==> src/rtl/btb_predictor.sv <==
// btb_predictor: direct-mapped branch target buffer with saturating direction
// counters, zero-latency lookup, registered training and saturating perf counters.
`default_nettype none

module btb_predictor #(
  parameter int XLEN    = 64,
  parameter int ENTRIES = 16,
  parameter int CNT_W   = 2,
  parameter int PERF_W  = 32
) (
  input  logic              clk,
  input  logic              rstn,
  input  logic [XLEN-1:0]   if_pc,
  input  logic              if_valid,
  output logic              pred_hit,
  output logic              pred_taken,
  output logic [XLEN-1:0]   pred_target,
  input  logic              upd_valid,
  input  logic [XLEN-1:0]   upd_pc,
  input  logic              upd_is_jump,
  input  logic              upd_taken,
  input  logic [XLEN-1:0]   upd_target,
  input  logic              upd_mispredict,
  input  logic              flush_all,
  output logic [PERF_W-1:0] perf_hits,
  output logic [PERF_W-1:0] perf_mispred
);

  localparam int IDX_W = $clog2(ENTRIES);
  localparam int TAG_W = XLEN - IDX_W - 2;

  localparam logic [CNT_W-1:0] CNT_MAX = {CNT_W{1'b1}};
  localparam logic [CNT_W-1:0] CNT_WT  = CNT_W'(1 << (CNT_W - 1));
  localparam logic [CNT_W-1:0] CNT_WNT = CNT_W'((1 << (CNT_W - 1)) - 1);

  // Table storage; only valid_q and cnt_q carry a reset value.
  logic [ENTRIES-1:0] valid_q;
  logic [TAG_W-1:0]   tag_q    [ENTRIES];
  logic [XLEN-1:0]    target_q [ENTRIES];
  logic               jump_q   [ENTRIES];
  logic [CNT_W-1:0]   cnt_q    [ENTRIES];

  logic [PERF_W-1:0]  perf_hits_q, perf_hits_d;
  logic [PERF_W-1:0]  perf_mispred_q, perf_mispred_d;

  // ---------------------------------------------------------------- lookup
  logic [IDX_W-1:0] lk_idx;
  logic [TAG_W-1:0] lk_tag;
  logic             lk_hit;
  logic             lk_taken;

  assign lk_idx = if_pc[IDX_W+1:2];
  assign lk_tag = if_pc[XLEN-1:IDX_W+2];

  assign lk_hit   = if_valid && valid_q[lk_idx] && (tag_q[lk_idx] == lk_tag);
  assign lk_taken = lk_hit && (jump_q[lk_idx] || cnt_q[lk_idx][CNT_W-1]);

  assign pred_hit    = lk_hit;
  assign pred_taken  = lk_taken;
  assign pred_target = lk_taken ? target_q[lk_idx] : (if_pc + XLEN'(4));

  // ---------------------------------------------------------------- update
  logic [IDX_W-1:0] up_idx;
  logic [TAG_W-1:0] up_tag;
  logic             up_hit;
  logic             ent_we;
  logic [XLEN-1:0]  ent_target_d;
  logic             ent_jump_d;
  logic [CNT_W-1:0] ent_cnt_d;
  logic             unused_upd_lsb;

  assign up_idx = upd_pc[IDX_W+1:2];
  assign up_tag = upd_pc[XLEN-1:IDX_W+2];
  assign up_hit = valid_q[up_idx] && (tag_q[up_idx] == up_tag);
  assign unused_upd_lsb = ^upd_pc[1:0];

  always_comb begin
    ent_we       = 1'b0;
    ent_target_d = target_q[up_idx];
    ent_jump_d   = jump_q[up_idx];
    ent_cnt_d    = cnt_q[up_idx];
    if (upd_valid) begin
      if (up_hit) begin
        ent_we = 1'b1;
        if (upd_is_jump) begin
          ent_target_d = upd_target;
          ent_cnt_d    = CNT_MAX;
        end else if (upd_taken) begin
          ent_target_d = upd_target;
          ent_cnt_d    = (cnt_q[up_idx] == CNT_MAX) ? CNT_MAX : cnt_q[up_idx] + 1'b1;
        end else begin
          ent_cnt_d    = (cnt_q[up_idx] == '0) ? '0 : cnt_q[up_idx] - 1'b1;
        end
      end else if (upd_taken) begin
        // Allocation replaces whatever currently lives at this index.
        ent_we       = 1'b1;
        ent_target_d = upd_target;
        ent_jump_d   = upd_is_jump;
        ent_cnt_d    = upd_is_jump ? CNT_MAX : CNT_WT;
      end
    end
  end

  // ---------------------------------------------------------------- perf
  always_comb begin
    perf_hits_d    = perf_hits_q;
    perf_mispred_d = perf_mispred_q;
    if (lk_hit && (perf_hits_q != {PERF_W{1'b1}})) begin
      perf_hits_d = perf_hits_q + 1'b1;
    end
    if (upd_valid && upd_mispredict && (perf_mispred_q != {PERF_W{1'b1}})) begin
      perf_mispred_d = perf_mispred_q + 1'b1;
    end
  end

  assign perf_hits    = perf_hits_q;
  assign perf_mispred = perf_mispred_q;

  // ---------------------------------------------------------------- state
  always_ff @(posedge clk) begin
    if (!rstn) begin
      valid_q        <= '0;
      perf_hits_q    <= '0;
      perf_mispred_q <= '0;
      for (int i = 0; i < ENTRIES; i++) begin
        cnt_q[i] <= CNT_WNT;
      end
    end else begin
      perf_hits_q    <= perf_hits_d;
      perf_mispred_q <= perf_mispred_d;
      if (flush_all) begin
        valid_q <= '0;
      end else if (ent_we) begin
        valid_q[up_idx]  <= 1'b1;
        tag_q[up_idx]    <= up_tag;
        target_q[up_idx] <= ent_target_d;
        jump_q[up_idx]   <= ent_jump_d;
        cnt_q[up_idx]    <= ent_cnt_d;
      end
    end
  end

endmodule

`default_nettype wire

==> config.mk <==
export PLATFORM = asap7
export DESIGN_NAME = btb_predictor
export DESIGN_NICKNAME = d
export VERILOG_FILES = /design/src/rtl/btb_predictor.sv
export SDC_FILE = /design/constraint.sdc
export NUM_CORES = 2
export LEC_CHECK = 0
export BUFFER_PORTS_ARGS = -buffer_cell BUFx2_ASAP7_75t_R
export CAP_MARGIN = 20
export CORE_ASPECT_RATIO = 1.4
export CORE_MARGIN = 0.5
export CORE_UTILIZATION = 45
export CORNER = TC
export CTS_CLUSTER_SIZE = 28
export DETAILED_ROUTE_END_ITERATION = 6
export GPL_TIMING_DRIVEN = 0
export HOLD_SLACK_MARGIN = 2.0
export PLACE_DENSITY = 0.7
export REMOVE_ABC_BUFFERS = 1
export SYNTH_ARGS = -nofsm -noshare
export SYNTH_HDL_FRONTEND = slang
export SYNTH_SLANG_ARGS = --single-unit
export TNS_END_PERCENT = 20
==> constraint.sdc <==
# times in ps, capacitances in fF
create_clock -name clk -period 950 [get_ports clk]
set_input_delay 190 -clock clk [delete_from_list [all_inputs] [get_ports clk]]
set_output_delay 190 -clock clk [all_outputs]
set_load 1 [all_outputs]
==> out/metrics.yaml <==
final_core_util_pct: 51.0
clk_pin_slew_ps: 16
drtIter0Drc: 3774
synthArstFlopShare_pct: 0
min_path_type: "flip-flop to flip-flop"
critPathSlowestCell: "OA211x2"
rows: 276
dpl.hpwl_um: 39100
period_needed_ps: 1121
n_antenna_cell: 0
dieArea_um2: 4100
cp.required_ps: 760
crit_path_start_kind: "input pin"
die-width_um: 54.3
core_area_um2: 3960
final_cells: 16200
final_cell_area_um2: 2020
io-pin-count: 330
fp.dieH_um: 75.6
syn_inst: 15100
ir_drop_v: 0.00246
cts.path.max_buffers: 3
cp_slowest_stage_delay_ps: 101
routed_wl_um: 66600
yosys-top-cells-area: "DFFHQNx1 (34%), AO21x1 (11%), NAND2x1 (9.4%), OA211x2 (7.8%), OA21x2 (5.6%)"
relSlewSlack_pct: 9.53
wire_per_inst_um: 4.12
worstMarginPinSlew_ps: 290
cts_root_buffer: "BUFx16f"
port_buffers: 327
hold_violations: 0
drc_errors: 0
synth_warnings: 1
crit_type: "input pin to output port"
syn_to_final_growth_pct: 13.1
fin_crit_sh_pct: 118
seq_area_frac_synth_pct: 33.9
grt_max_degree: 100
cts_max_level: 3
max_freq_mhz: 892
ant_nets: 0
synthTopCellsByCount: "AO21x1 (2172), DFFHQNx1 (2080), NAND2x1 (1916)"
vias_per_cell: 9.49
grt_pass1_wl_um: 87400
vias: 153000
synth-main-ff-cell: "DFFHQNx1"
status: "finished, violations left"
synth_top_area_cell: "DFFHQNx1"
track_usage_pct: 18.2
overflow: 0
syn-mean-instance-area_um2: 0.118
cts_tree: "done"
timing.final.ws_setup_ps: -171
ys_types: 42
final_nets: 15400
initial_utilization_pct: 45.1
cts_sinks: 2080
whs_ps: 51.3
drv_slew: 0
drive_gt1_share_pct: 35.9
p_leak_uw: 2.12
rsz0062_at_grt: "true"
drt_pass1_iterations: 5
drv_cap: 0
worstPathCellList: "BUFx16f -> BUFx3 -> BUFx24 -> OA211x2 -> OA33x2 -> AOI22x1 -> OR2x2 -> AND4x1 -> AND5x1 -> AND5x1 -> AND4x2 -> NAND2x2 -> INVx8 -> BUFx6f -> BUFx3 -> BUFx16f -> OA211x2 -> AO21x2 -> BUFx3"
synth_top_area_share_pct: 33.9
clock_latency_ps: 122
violations: "negative setup slack"
synth.most_common_cell: "AO21x1"
dpl_cell_area_um2: 1850
setup_viol: 1198
setup.worst_path.end_class: "output port"
hold_buffers: 0
syn_area_um2: 1790
synth-seq-cells: 2080
cts_buffers: 107
place.gp.congestion: 0.628
grt_pass1_vias: 126000
powerDensity_nw_per_um2: 3540
critPathMaxFanout: 69
worst_clock_skew_ps: 20.3
critPathArrivalTime_ps: 931
dp.cells: 15400
path_common_cell: "BUFx3"
setup-tns-final_ps: -36232
## power by group
| group | internal, uW | switching (uW) | total [uW] |
|---|---|---|---|
| clock | 1400 | 990 | 2390 |
| sequential | 2960 | 169 | 3130 |
| combinational | 856 | 779 | 1640 |
## final cells by class
cell class / count / area [um2]
Clock buffer: 170 / 59.3
Inverter: 1470 / 67.8
Sequential cell: 2080 / 607
Multi-Input combinational cell: 10200 / 1020
Timing Repair inverter: 11 / 1.39
Clock inverter: 31 / 3.41
Tap cell: 830 / 24.2
Fill cell: 19200 / 1940
Timing Repair Buffer: 1371 / 238
## logic make-up after synthesis
kind of cell / Yosys count / synth area share, %
XOR/XNOR: 149 / 1.34
flip-flops: 2080 / 33.9
buffers and inverters: 2889 / 9.59
AND/OR/NAND/NOR: 4853 / 24.1
AO/OA/AOI/OAI: 5168 / 31.0
## repair_timing
item,CTS,global route
gates resized for setup,452,173
pin swaps,153,130
setup buffers,260,158
gates cloned,166,41
endpoints found under the setup margin,2114,1622
## flip-flops by register name (all words and copies together), names as in the netlist
signal,cells
jump_q,16
perf_mispred,32
target_q,1024
valid_q,16
tag_q,928
perf_hits,32
cnt_q,32
## critical path, delay by kind of cell
family,cells,cell delay [ps]
AO/OA/AOI/OAI,5,243
AND/OR/NAND/NOR,6,225
buffers and inverters,8,174
## final timing paths
check | end | slack [ps] | from | depth (start not counted)
worst min-delay path | jump_q[3] | 51 | jump_q[3] | 1
worst max-delay path | pred_target[52] | -171 | if_pc[2] | 19
worst max register to register | target_q[4][43] | 165 | tag_q[15][3] | 19
worst min register to register | jump_q[3] | 51 | jump_q[3] | 1
## per-stage QoR
| stage | power, uW | worst slack [ps] |
|---|---|---|
| floorplan | 4310 | -1492 |
| global placement | 5190 | -8983 |
| detailed placement | 4680 | -740 |
| CTS | 7080 | -135 |
| global route | 7250 | -150 |
| finish | 7160 | -171 |
## layout by cell type (no fill, tap or decap), drive strengths merged, types with 23 or more instances in the layout
master / n
AND2: 1006
AND3: 240
AND4: 69
AND5: 36
AO21: 2172
AO22: 41
AO221: 108
AO222: 53
AO32: 35
AOI21: 62
AOI211: 58
AOI22: 24
BUF: 1541
DFFHQN: 2080
INV: 1505
NAND2: 1917
NAND3: 25
NOR2: 965
OA21: 1019
OA211: 1199
OA22: 80
OA222: 134
OAI21: 107
OAI22: 23
OR2: 67
OR3: 402
OR4: 89
OR5: 23
XNOR2: 122
XOR2: 27
## layer usage
metal	vias up	global-route usage [%]	wire (um)
M1	51700	-	-
M6	6	0.123	108
M5	86	6.91	4240
M2	84100	37.0	18200
M7	-	0.177	74
M4	1889	7.58	12400
M3	15700	37.2	31600
No activity file was read; power rests on OpenSTA's default activity.
